`config.mk`:
```
export PLATFORM = ihp-sg13g2
export DESIGN_NAME = imm_ext_stage
export DESIGN_NICKNAME = d
export VERILOG_FILES = /design/src/rtl/imm_ext_pkg.sv /design/src/rtl/imm_ext_comb.sv /design/src/rtl/imm_ext_stage.sv
export SDC_FILE = /design/constraint.sdc
export NUM_CORES = 1
export LEC_CHECK = 0
export BUFFER_PORTS_ARGS = -buffer_cell sg13g2_buf_2
export CAP_MARGIN = 5
export CORE_ASPECT_RATIO = 0.7
export CORE_MARGIN = 35
export CORE_UTILIZATION = 50
export CTS_CLUSTER_DIAMETER = 80
export DETAILED_ROUTE_END_ITERATION = 6
export PLACE_DENSITY = 0.8
export SLEW_MARGIN = 20
export SYNTH_ARGS = -nofsm -noshare
export SYNTH_HDL_FRONTEND = slang
export SYNTH_SLANG_ARGS = --single-unit
```
`constraint.sdc`:
```
create_clock -name clk -period 1.5 [get_ports clk]
set_input_delay 0.3 -clock clk [delete_from_list [all_inputs] [get_ports clk]]
set_output_delay 0.3 -clock clk [all_outputs]
set_load 0.02 [all_outputs]
```
`src/rtl/imm_ext_pkg.sv`:
```
// Shared definitions for the immediate-extension stage: ext_op codes and
// the skid-buffer state encoding.
package imm_ext_pkg;

  localparam logic [2:0] EXT_SM   = 3'd0;
  localparam logic [2:0] EXT_LG   = 3'd1;
  localparam logic [2:0] EXT_DIS  = 3'd2;
  localparam logic [2:0] EXT_UP   = 3'd3;
  localparam logic [2:0] EXT_ZERO = 3'd4;

  typedef enum logic [1:0] {
    ST_EMPTY = 2'd0,
    ST_ONE   = 2'd1,
    ST_TWO   = 2'd2
  } state_e;

endpackage

```
`src/rtl/imm_ext_comb.sv`:
```
// Combinational immediate extractor/extender. Selects the field named by
// ext_op and widens it to N bits; reserved ops fall back to the small field
// and raise bad_op.
module imm_ext_comb #(
  parameter int N     = 16,
  parameter int SM_W  = 5,
  parameter int LG_W  = 8,
  parameter int DIS_W = 11
) (
  input  logic [N-1:0] inst,
  input  logic         ext_sign,
  input  logic [2:0]   ext_op,
  output logic [N-1:0] imm,
  output logic         bad_op
);
  import imm_ext_pkg::*;

  // Every field must leave room for at least one extension bit.
  if (SM_W >= N || LG_W >= N || DIS_W >= N || SM_W < 1 || LG_W < 1 || DIS_W < 1) begin : g_width_chk
    $error("imm_ext_comb: field widths must be in 1..N-1");
  end

  logic [N-1:0] sm_imm;
  logic [N-1:0] lg_imm;
  logic [N-1:0] dis_imm;
  logic [N-1:0] up_imm;
  logic         unused_inst;

  assign sm_imm  = {{(N-SM_W){ext_sign & inst[SM_W-1]}}, inst[SM_W-1:0]};
  assign lg_imm  = {{(N-LG_W){ext_sign & inst[LG_W-1]}}, inst[LG_W-1:0]};
  assign dis_imm = {{(N-DIS_W){ext_sign & inst[DIS_W-1]}}, inst[DIS_W-1:0]};
  assign up_imm  = {inst[LG_W-1:0], {(N-LG_W){1'b0}}};
  // Upper instruction bits are not part of any field.
  assign unused_inst = ^inst;

  // Pick the extended field for the requested op.
  always_comb begin
    imm    = sm_imm;
    bad_op = 1'b0;
    case (ext_op)
      EXT_SM:   imm = sm_imm;
      EXT_LG:   imm = lg_imm;
      EXT_DIS:  imm = dis_imm;
      EXT_UP:   imm = up_imm;
      EXT_ZERO: imm = '0;
      default: begin
        imm    = sm_imm;
        bad_op = 1'b1;
      end
    endcase
  end

endmodule

```
`src/rtl/imm_ext_stage.sv`:
```
// Registered immediate-extension stage between decode and execute.
// Valid/ready handshake with a 2-entry skid buffer (main + skid) and
// synchronous flush. Define IMM_EXT_PERF_EN to add the stall_cnt and
// bad_op_cnt saturating performance counters.
module imm_ext_stage #(
  parameter int N     = 16,
  parameter int SM_W  = 5,
  parameter int LG_W  = 8,
  parameter int DIS_W = 11,
  parameter int TAG_W = 4
) (
  input  logic             clk,
  input  logic             rst,
  input  logic             flush,
  input  logic             in_valid,
  output logic             in_ready,
  input  logic [N-1:0]     inst,
  input  logic             ext_sign,
  input  logic [2:0]       ext_op,
  input  logic [TAG_W-1:0] in_tag,
  output logic             out_valid,
  input  logic             out_ready,
  output logic [N-1:0]     ext_imm,
  output logic [TAG_W-1:0] out_tag,
  output logic             bad_op
`ifdef IMM_EXT_PERF_EN
  ,
  output logic [15:0]      stall_cnt,
  output logic [15:0]      bad_op_cnt
`endif
);
  import imm_ext_pkg::*;

  state_e           state_q, state_d;
  logic             in_ready_q, in_ready_d;
  logic [N-1:0]     main_imm_q, main_imm_d;
  logic [TAG_W-1:0] main_tag_q, main_tag_d;
  logic             main_bad_q, main_bad_d;
  logic [N-1:0]     skid_imm_q, skid_imm_d;
  logic [TAG_W-1:0] skid_tag_q, skid_tag_d;
  logic             skid_bad_q, skid_bad_d;
  logic [N-1:0]     new_imm;
  logic             new_bad;
  logic             accept;

  imm_ext_comb #(.N(N), .SM_W(SM_W), .LG_W(LG_W), .DIS_W(DIS_W)) u_comb (
    .inst     (inst),
    .ext_sign (ext_sign),
    .ext_op   (ext_op),
    .imm      (new_imm),
    .bad_op   (new_bad)
  );

  assign accept    = in_valid && in_ready_q;
  assign in_ready  = in_ready_q;
  assign out_valid = (state_q != ST_EMPTY);
  assign ext_imm   = main_imm_q;
  assign out_tag   = main_tag_q;
  assign bad_op    = main_bad_q;

  // Next-state and buffer steering; flush overrides any accept this cycle.
  always_comb begin
    state_d    = state_q;
    main_imm_d = main_imm_q;
    main_tag_d = main_tag_q;
    main_bad_d = main_bad_q;
    skid_imm_d = skid_imm_q;
    skid_tag_d = skid_tag_q;
    skid_bad_d = skid_bad_q;
    if (flush) begin
      state_d = ST_EMPTY;
    end else begin
      case (state_q)
        ST_EMPTY: begin
          if (accept) begin
            state_d    = ST_ONE;
            main_imm_d = new_imm;
            main_tag_d = in_tag;
            main_bad_d = new_bad;
          end
        end
        ST_ONE: begin
          if (accept && out_ready) begin
            main_imm_d = new_imm;
            main_tag_d = in_tag;
            main_bad_d = new_bad;
          end else if (accept) begin
            state_d    = ST_TWO;
            skid_imm_d = new_imm;
            skid_tag_d = in_tag;
            skid_bad_d = new_bad;
          end else if (out_ready) begin
            state_d = ST_EMPTY;
          end
        end
        ST_TWO: begin
          if (out_ready) begin
            state_d    = ST_ONE;
            main_imm_d = skid_imm_q;
            main_tag_d = skid_tag_q;
            main_bad_d = skid_bad_q;
          end
        end
        default: state_d = ST_EMPTY;
      endcase
    end
    in_ready_d = (state_d != ST_TWO);
  end

  // Control state; in_ready stays low through the reset cycle.
  always_ff @(posedge clk) begin
    if (rst) begin
      state_q    <= ST_EMPTY;
      in_ready_q <= 1'b0;
    end else begin
      state_q    <= state_d;
      in_ready_q <= in_ready_d;
    end
  end

  // Output-facing main entry; cleared on reset so outputs read zero.
  always_ff @(posedge clk) begin
    if (rst) begin
      main_imm_q <= '0;
      main_tag_q <= '0;
      main_bad_q <= 1'b0;
    end else begin
      main_imm_q <= main_imm_d;
      main_tag_q <= main_tag_d;
      main_bad_q <= main_bad_d;
    end
  end

  // Skid entry is only read when state is TWO, so it needs no reset.
  always_ff @(posedge clk) begin
    skid_imm_q <= skid_imm_d;
    skid_tag_q <= skid_tag_d;
    skid_bad_q <= skid_bad_d;
  end

`ifdef IMM_EXT_PERF_EN
  logic [15:0] stall_cnt_q, stall_cnt_d;
  logic [15:0] bad_cnt_q, bad_cnt_d;

  // Saturating counters; a flushed input is not an accept.
  always_comb begin
    stall_cnt_d = stall_cnt_q;
    bad_cnt_d   = bad_cnt_q;
    if (out_valid && !out_ready && stall_cnt_q != 16'hFFFF)
      stall_cnt_d = stall_cnt_q + 16'd1;
    if (accept && !flush && new_bad && bad_cnt_q != 16'hFFFF)
      bad_cnt_d = bad_cnt_q + 16'd1;
  end

  // Counters clear on reset only.
  always_ff @(posedge clk) begin
    if (rst) begin
      stall_cnt_q <= '0;
      bad_cnt_q   <= '0;
    end else begin
      stall_cnt_q <= stall_cnt_d;
      bad_cnt_q   <= bad_cnt_d;
    end
  end

  assign stall_cnt  = stall_cnt_q;
  assign bad_op_cnt = bad_cnt_q;
`endif

endmodule

```
==> reports/qor.yml, run 1 <==
status:
  outcome: "complete, no violations"
worst_setup_path:
  cp-end-kind: "flip-flop"
  start_kind: "flip-flop"
  cp_slowest_cell: "dfrbpq_1"
  required_ps: 1600
  slowest_delay_ps: 230
  crit_arrival_ps: 1380
  path_max_fanout: 8
  cp_common_cell: "o21ai_1"
  cp_cell_sequence: "nand3b_1 -> a21o_1 -> a21oi_1 -> buf_8 -> o21ai_1 -> o21ai_1"
  critPathKind: "flip-flop to flip-flop"
grt:
  globalRouteOverflowTotal: 0
  grt_first_pass_wirelength_mm: 13.4
  grt_pass1_vias: 2076
  grt_max_degree: 9
  grt_use_total: 0.0453
  antenna_found_initial: 0
sta:
  drv_fanout: 0
  fin_setup_tns_ps: 0
  post-route-min-period_ps: 1270
  worst_slew_pin_slew_ps: 352
  maxSlewViolCount: 0
  fmax_ghz: 0.785
  setup_violations: 0
  timing.final.ws_setup_ps: 226
  hold_viol_final: 0
  min_period_over_period: 0.850
  rsz0062_at_grt: "no"
  slew_headroom: 0.859
  timing.hold.ws_ps: 243
  clock_skew_ps: 3.51
placement:
  routabilityCongestion: 0.512
  place_area_mm2: 0.00502
  place_ws_ps: 138
  detailed_place_hpwl_mm: 7.38
  place.port_buffers: 46
cts:
  clock_sinks: 45
  cts_resized: 0
  clk_path_buf_depth: 2
  clock_latency_ps: 230
  htreeDepth: 3
  path_clk_slew_ps: 40
  cts-root-buf: "buf_4"
  cts_tree: "built"
  cts_made_buffers: 9
  cts_hold_buf: 0
  cts_setup_buffers: 0
worst_hold_path:
  hp-class: "input port to flip-flop"
finish:
  syn2layout_area_growth_pct: 21.2
  finalNetCount: 402
  diodes: 0
  design_area_mm2: 0.00517
  n_fill_cell: 423
  drive_above_1_share: 0.160
  fin_util: 0.655
synthesis:
  seq_area_frac_synth: 0.517
  netlist_area_mm2: 0.00427
  yosysWarnings: 1
  synth.avg_cell_area_um2: 16.0
  synth_mux_area_frac: 0.0553
  synth_comb_area_leader: "simple AND/OR/NAND/NOR gates"
  synth-simple-area-share: 0.197
  synth_cell_types: 24
  netlist_instances: 266
  yosys.area_share.xor_xnor: 0
  synth-compound-area-share: 0.170
  synth_seq_cells: 45
floorplan:
  io_pins: 52
  row_count: 19
  initial_utilization: 0.540
  fp.dieW_um: 180
  core_area_mm2: 0.00789
  dieArea_mm2: 0.0266
  die_h_um: 147
  tap_cells: 0
pwr:
  p_leak_uw: 0.192
  max-vdd-ir-drop_uv: 5380
  p_per_area_mw_per_mm2: 482
drt:
  ant_nets: 0
  post-route-drc-count: 0
  viasPerCell: 5.47
  routedWlPerCell_um: 24.0
  via_count: 2046
  drtPass1Iterations: 4
  drt-total-wl_mm: 8.97
  first_iter_violations: 86
run:
  maxCapViolations: 0
## kinds of logic after synthesis
kind of cell    count (synthesis)
mux                            13
flops                          45
simple gates                  100
compound gates                 73
other cells                     1
buf+inv                        34
## power by group
group | internal [µW] | total, µW | switching [µW]
combinational | 98.5 | 243 | 144
sequential | 1730 | 1770 | 33.2
clock | 226 | 485 | 259
## critical path: cells and delay by family, from the launching register on
kind / cells / cell delay, ps
buffers and inverters: 1 / 150
AO/OA/AOI/OAI: 4 / 550
AND/OR/NAND/NOR: 1 / 210
flip-flops: 1 / 230
## layout by cell type (no fill, tap or decap), drive strengths merged
master	netlist	layout
nor4	1	1
or2	1	1
nand4	6	6
nand3	5	5
nand2	34	34
nand3b	3	3
and2	1	1
nand2b	3	3
a21o	5	5
nor2b	3	3
a221oi	7	7
nor3	19	19
inv	19	22
mux2	13	13
tiehi	1	45
buf	15	76
o21ai	47	47
a21oi	14	14
nor2	24	24
dfrbpq	45	45
## flip-flops by register name, summed over array words and instances (netlist names)
name / count
ext_imm: 16
skid_imm_q: 16
out_tag: 4
skid_tag_q: 4
state_q: 2
bad_op: 1
in_ready: 1
skid_bad_q: 1
## worst paths after layout
kind	depth (start not counted)	endpoint	slack, ps	startpoint
max	6	ext_imm[8]	230	state_q[1]
min	2	out_tag[2]	240	rst
max reg2reg	6	ext_imm[8]	230	state_q[1]
min reg2reg	2	ext_imm[15]	290	ext_imm[15]
## metrics by stage
step	cells	power (µW)
after floorplan	310	1930
after global placement	362	2020
after detailed placement	362	2030
after CTS	374	2510
after global routing	374	2590
final	374	2490
## area by class of cell
type | count | area, µm² | share of cell area
Timing Repair Buffer | 67 | 588 | 0.114
Clock buffer | 9 | 131 | 0.0253
Tie cell | 45 | 327 | 0.0632
Multi-Input combinational cell | 186 | 1800 | 0.348
Inverter | 19 | 103 | 0.0200
Sequential cell | 45 | 2200 | 0.426
Clock inverter | 3 | 16.3 | 0.00316
## per-layer routing
layer | vias up | track usage | routed length, µm
Metal1 | 1120 | - | -
Metal2 | 891 | 0.111 | 4870
Metal3 | 35 | 0.0746 | 3930
Metal4 | 0 | 0 | 177
Metal5 | - | 0 | 0
## synth_stat cells (all sizes together)
| cell | count | share of area |
|---|---|---|
| dfrbpq | 45 | 0.52 |
| nand2b | 3 | 0.0064 |
| a21o | 5 | 0.015 |
| nor3 | 19 | 0.040 |
| nand2 | 34 | 0.059 |
| o21ai | 47 | 0.10 |
| a21oi | 14 | 0.031 |
| buf | 15 | 0.035 |
| nand4 | 6 | 0.015 |
| a221oi | 7 | 0.024 |
| nor4 | 1 | 0.0051 |
| mux2 | 13 | 0.055 |
| nand3b | 3 | 0.0089 |
| inv | 19 | 0.024 |
| and2 | 1 | 0.0021 |
| nor2b | 3 | 0.0064 |
| nor2 | 24 | 0.041 |
| nand3 | 5 | 0.011 |
| or2 | 1 | 0.0021 |
| tiehi | 1 | 0.0017 |
Power figures use the tool's default switching activity.
==> run 2, diff against run 1 <==
==> constraint.sdc (replaced) <==
create_clock -name clk -period 1.2 [get_ports clk]
set_input_delay 0.24 -clock clk [delete_from_list [all_inputs] [get_ports clk]]
set_output_delay 0.24 -clock clk [all_outputs]
set_load 0.02 [all_outputs]
==> run 2 against run 1 <==
Effect of this change: maximum frequency is 12% higher; worst hold slack worse by 53 ps; sequential power is 25% higher; largest cell class unchanged; sequential share of layout area is 2.0 points lower; final cell count is 4.5% higher; first-iteration DRC count is 5.8% higher; clock-buffer cell count stayed put; via count is 4.3% higher; wire length is 3.5% higher.
==> reports/qor.yml, run 2 (synthesis gave the netlist of run 1 again) <==
worst_setup_path:
  cp_common_cell: "buf_1"
  slowest_delay_ps: 200  # -30 ps
  crit_arrival_ps: 1240  # -140 ps
  cp_cell_sequence: "buf_1 -> nand2_1 -> a21o_1 -> buf_1 -> a21oi_2 -> buf_4 -> nor2_1 -> nor3_1"
  cp-end-kind: "flip-flop"
  cp_slowest_cell: "dfrbpq_1"
  start_kind: "flip-flop"
  critPathKind: "flip-flop to flip-flop"
  required_ps: 1290  # -310 ps
  path_max_fanout: 6  # -2
finish:
  syn2layout_area_growth_pct: 27.2
  layout_commonest_cell: "buf_2"
  diodes: 0  # unchanged
  n_fill_cell: 412  # -2.6%
  design_area_mm2: 0.00543  # +5.0%
  final_cells: 391  # +4.5%
  finalNetCount: 419  # +4.2%
  layout_common_cells: "56 x buf_2, 47 x o21ai_1, 45 x tiehi, 44 x dfrbpq_1, 33 x nand2_1"
  drive_above_1_share: 0.207  # +0.0467
sta:
  fmax_ghz: 0.875  # +12%
  slew_headroom: 0.907  # +0.0474
  drv_fanout: 0  # unchanged
  clock_skew_ps: 5.31  # +1.80 ps
  timing.hold.ws_ps: 190  # -52.8 ps
  rsz0062_at_grt: "yes"
  hold_viol_final: 0  # unchanged
  timing.final.ws_setup_ps: 57.6  # -168 ps
  post-route-min-period_ps: 1140  # -132 ps
  maxSlewViolCount: 0  # unchanged
  setup_violations: 0  # unchanged
  min_period_over_period: 0.952  # +0.102
  worst_slew_pin_slew_ps: 234  # -119 ps
grt:
  grt_first_pass_wirelength_mm: 14.3  # +7.0%
  antenna_found_initial: 0  # unchanged
  grt_use_total: 0.0469  # +0.00166
  globalRouteOverflowTotal: 0  # unchanged
  grt_pass1_vias: 2274  # +9.5%
  grt_max_degree: 9  # unchanged
placement:
  detailed_place_hpwl_mm: 7.65  # +3.6%
  place_area_mm2: 0.00519  # +3.3%
  place_ws_ps: -102  # -241 ps
  routabilityCongestion: 0.503  # -1.8%
  place.port_buffers: 46  # unchanged
  dp.cells: 375  # +3.6%
status:
  outcome: "complete, no violations"
cts:
  cts_tree: "built"
  clock_sinks: 45  # unchanged
  path_clk_slew_ps: 50  # about the same
  clock_latency_ps: 230  # about the same
  cts_made_buffers: 9  # unchanged
  cts-root-buf: "buf_4"
  htreeDepth: 3  # unchanged
  clk_path_buf_depth: 2  # unchanged
pwr:
  max-vdd-ir-drop_uv: 6840  # +27%
  p_per_area_mw_per_mm2: 579  # +20%
  switching_share: 0.175  # about the same
  combPwrFrac: 0.106  # +0.009
  power.share.clock: 0.192  # -0.003
  switchingPower_uw: 550  # +26%
  p_seq_frac: 0.703  # -0.005
  internal_power_uw: 2590  # +26%
  p_leak_uw: 0.179  # -6.7%
drt:
  drtPass1Iterations: 4  # unchanged
  drt-total-wl_mm: 9.28  # +3.5%
  via_count: 2135  # +4.3%
  first_iter_violations: 91  # +5.8%
  viasPerCell: 5.46  # -0.19%
  routedWlPerCell_um: 23.7  # -1.0%
  post-route-drc-count: 0  # unchanged
  ant_nets: 0  # unchanged
floorplan:
  io_pins: 52  # unchanged
  initial_utilization: 0.540  # unchanged
  fp.dieW_um: 180  # unchanged
  row_count: 19  # unchanged
  die_h_um: 147  # unchanged
  dieArea_mm2: 0.0266  # unchanged
  tap_cells: 0  # unchanged
  core_area_mm2: 0.00789  # unchanged
run:
  maxCapViolations: 0  # unchanged
worst_hold_path:
  hp-class: "input port to flip-flop"
## run 2: path summary, 6_finish.rpt
check | from | to | slack [ps] | cells after the start
max | state_q[1] | ext_imm[4] | 60 | 8
min | inst[0] | skid_imm_q[0] | 190 | 3
max reg2reg | state_q[1] | ext_imm[4] | 60 | 8
min reg2reg | ext_imm[5] | ext_imm[5] | 280 | 2
## run 2: area by class of cell
type	count	area (µm²)	share of cell area
Sequential cell	45	2210	0.407
Multi-Input combinational cell	186	1820	0.335
Timing Repair Buffer	84	824	0.152
Tie cell	45	327	0.0602
Clock buffer	9	131	0.0241
Inverter	19	103	0.0191
Clock inverter	3	16.3	0.00301
## run 2: critical path: cells and delay by family (launching register included)
family                 cells  cell delay [ps]
AOI/OAI and AO/OA          2              240
buffers and inverters      3              340
DFF                        1              200
and+or+nand+nor            3              230
## run 2: per-layer routing
layer | part of all wire | global-route usage | routed length, µm
Metal2 | 0.52 | 0.109 | 4870
Metal3 | 0.45 | 0.0815 | 4180
Metal4 | 0.025 | 0 | 230
Metal5 | 0.00032 | 0 | 3
## run 2: power groups by stage
stage	clock network (µW)	registers [µW]	logic [µW]
finish	603	2210	332
global placement	0	2230	310
floorplan	0	2240	171
CTS	620	2210	325
detailed placement	0	2230	319
global route	672	2210	370
## run 2: metrics by stage
step                power, µW  utilization  TNS, ps
global route             3250        0.687     -132
detailed placement       2550        0.657    -1620
global placement         2530        0.657    -14.1
finish                   3140        0.687        0
floorplan                2410            -    -22.0
CTS                      3150        0.679        0
## run 2: repair_timing
action,CTS,global route
cloned,0,0
endpoints found under the hold margin,0,0
pin swaps,0,3
resized for setup,0,7
hold buffers,0,0
endpoints found under the setup margin,5,31
setup buffers,1,3
==> run 3, diff against run 2 <==
--- a/config.mk
+++ b/config.mk
@@ -5,7 +5,7 @@
 export SDC_FILE = /design/constraint.sdc
 export NUM_CORES = 1
 export LEC_CHECK = 0
-export BUFFER_PORTS_ARGS = -buffer_cell sg13g2_buf_2
+export BUFFER_PORTS_ARGS = -buffer_cell sg13g2_buf_4
 export CAP_MARGIN = 5
 export CORE_ASPECT_RATIO = 0.7
 export CORE_MARGIN = 35
==> run 3 against run 2 <==
Effect of this change: clock skew rose by 0.84 ps; combinational power rose by 5%; total power rose by 0.82%; flip-flop and latch count did not move; wire length fell by 4.4%; clock-buffer cell count did not move; cell area rose by 3.1%; final cell count fell by 1.3%; critical path depth fell by 1; sequential share of layout area fell by 1.2 points; largest power group unchanged.
==> reports/qor.yml, run 3 (synthesis gave the netlist of run 1 again) <==
sta:
  rsz0062_at_grt: "yes"
  worst_slew_pin_slew_ps: 374  # +141 ps
  hold_viol_final: 0  # unchanged
  setup_violations: 0  # unchanged
  drv_fanout: 0  # unchanged
  clock_skew_ps: 6.15  # +0.841 ps
  min_period_over_period: 0.953  # about the same
  maxSlewViolCount: 0  # unchanged
  post-route-min-period_ps: 1140  # +0.880 ps
  fin_setup_tns_ps: 0  # unchanged
  fmax_ghz: 0.875  # about the same
  slew_headroom: 0.851  # -0.0561
drt:
  viasPerCell: 5.38  # -1.4%
  drtPass1Iterations: 4  # unchanged
  drt-total-wl_mm: 8.88  # -4.4%
  routedWlPerCell_um: 23.0  # -3.1%
  first_iter_violations: 105  # +15%
  ant_nets: 0  # unchanged
  post-route-drc-count: 0  # unchanged
  via_count: 2078  # -2.7%
pwr:
  p_leak_uw: 0.177  # -0.67%
  max-vdd-ir-drop_uv: 6320  # -7.6%
  p_per_area_mw_per_mm2: 566  # -2.3%
  p_total_uw: 3170  # +0.82%
worst_setup_path:
  crit_arrival_ps: 1230  # about the same
  required_ps: 1290  # about the same
  cp_slowest_cell: "dfrbpq_2"
  cp-end-kind: "flip-flop"
  slowest_delay_ps: 200  # about the same
  cp_cell_sequence: "nand3b_1 -> a21o_1 -> buf_1 -> a21oi_2 -> buf_2 -> nor2_1 -> nor3_1"
  critPathKind: "flip-flop to flip-flop"
  path_max_fanout: 6  # unchanged
  start_kind: "flip-flop"
floorplan:
  core_area_mm2: 0.00789  # unchanged
  dieArea_mm2: 0.0266  # unchanged
  initial_utilization: 0.540  # unchanged
  fp.dieW_um: 180  # unchanged
  tap_cells: 0  # unchanged
  io_pins: 52  # unchanged
  row_count: 19  # unchanged
  die_h_um: 147  # unchanged
finish:
  finalNetCount: 414  # -1.2%
  fin_util: 0.709  # +0.0216
  layout_common_cells: "56 x buf_4, 47 x o21ai_1, 45 x tiehi, 44 x dfrbpq_1, 33 x nand2_1"
  n_fill_cell: 380  # -7.8%
  layout_commonest_cell: "buf_4"
  multiInputGateArea_mm2: 0.00180  # -0.90%
  register_area_mm2: 0.00221  # unchanged
  drive_above_1_share: 0.192  # -0.0155
  syn2layout_area_growth_pct: 31.2
  diodes: 0  # unchanged
grt:
  grt_max_degree: 9  # unchanged
  globalRouteOverflowTotal: 0  # unchanged
  grt_use_total: 0.0445  # -0.00245
  grt_first_pass_wirelength_mm: 13.6  # -5.3%
  antenna_found_initial: 0  # unchanged
  grt_pass1_vias: 2226  # -2.1%
cts:
  cts-root-buf: "buf_4"
  path_clk_slew_ps: 50  # about the same
  htreeDepth: 3  # unchanged
  clk_path_buf_depth: 2  # unchanged
  cts_tree: "built"
  cts_made_buffers: 9  # unchanged
  clock_sinks: 45  # unchanged
  clock_latency_ps: 230  # about the same
status:
  outcome: "complete, no violations"
placement:
  detailed_place_hpwl_mm: 7.44  # -2.7%
  routabilityCongestion: 0.503  # about the same
  place.port_buffers: 46  # unchanged
worst_hold_path:
  hp-class: "input port to flip-flop"
run:
  maxCapViolations: 0  # unchanged
[run 3: cell count changes in the layout (fill, tap and decap cells not counted)]
cell,change
a21o_1,+1
a21o_2,-1
buf_1,-1
buf_2,-48
buf_4,+45
buf_8,-1
nor3_1,+2
nor3_2,-2
[run 3: path summary, 6_finish.rpt]
path / from / to / slack (ps) / cells after the start
worst min register to register: skid_imm_q[0] / skid_imm_q[0] / 290 / 2
worst max-delay path: in_ready / ext_imm[1] / 60 / 7
worst min-delay path: rst / out_tag[3] / 160 / 2
worst max register to register: in_ready / ext_imm[1] / 60 / 7
[run 3: metrics by stage]
stage	setup slack (ps)	hold slack, ps	instances	area (µm²)
2_1_floorplan	-5.89	263	310	4590
3_3_place_gp	-37.2	272	372	5410
3_5_place_dp	-95.9	277	372	5410
4_1_cts	14.8	156	384	5560
5_1_grt	-41.4	145	386	5600
6_report	56.7	165	386	5600
[run 3: final cells by class]
| cell class | instances | share of cell area |
|---|---|---|
| flip-flops and latches | 45 | 0.394 |
| multi-input cells | 186 | 0.322 |
| repair buffers | 79 | 0.181 |
| tie cells | 45 | 0.0583 |
| clock buffers | 9 | 0.0233 |
| inverters | 19 | 0.0185 |
| clock inverters | 3 | 0.00292 |
[run 3: what timing repair did]
item / in CTS / in global routing
resized for setup: 0 / 3
hold buffers: 0 / 0
setup buffers: 0 / 2
setup endpoints to repair: 0 / 25
[run 3: worst max-delay path: cells and delay by family, from the launching register on]
kind	cells	cell delay, ps
flip-flops	1	200
AND/OR/NAND/NOR	3	330
buffers and inverters	2	210
AO/OA/AOI/OAI	2	260
[run 3: metal layers]
metal / wire length, µm / vias to the layer above / share of wire / global-route usage
Metal2: 4620 / 908 / 0.52 / 0.100
Metal1: - / 1144 / - / -
Metal3: 4110 / 26 / 0.46 / 0.0799
Metal4: 144 / 0 / 0.016 / 0
Metal5: 0 / - / 0 / 0
[run 3: power breakdown]
| group | internal, µW | total (µW) | switching, µW |
|---|---|---|---|
| registers | 2170 | 2210 | 41.3 |
| logic | 163 | 348 | 184 |
| clock network | 283 | 612 | 328 |
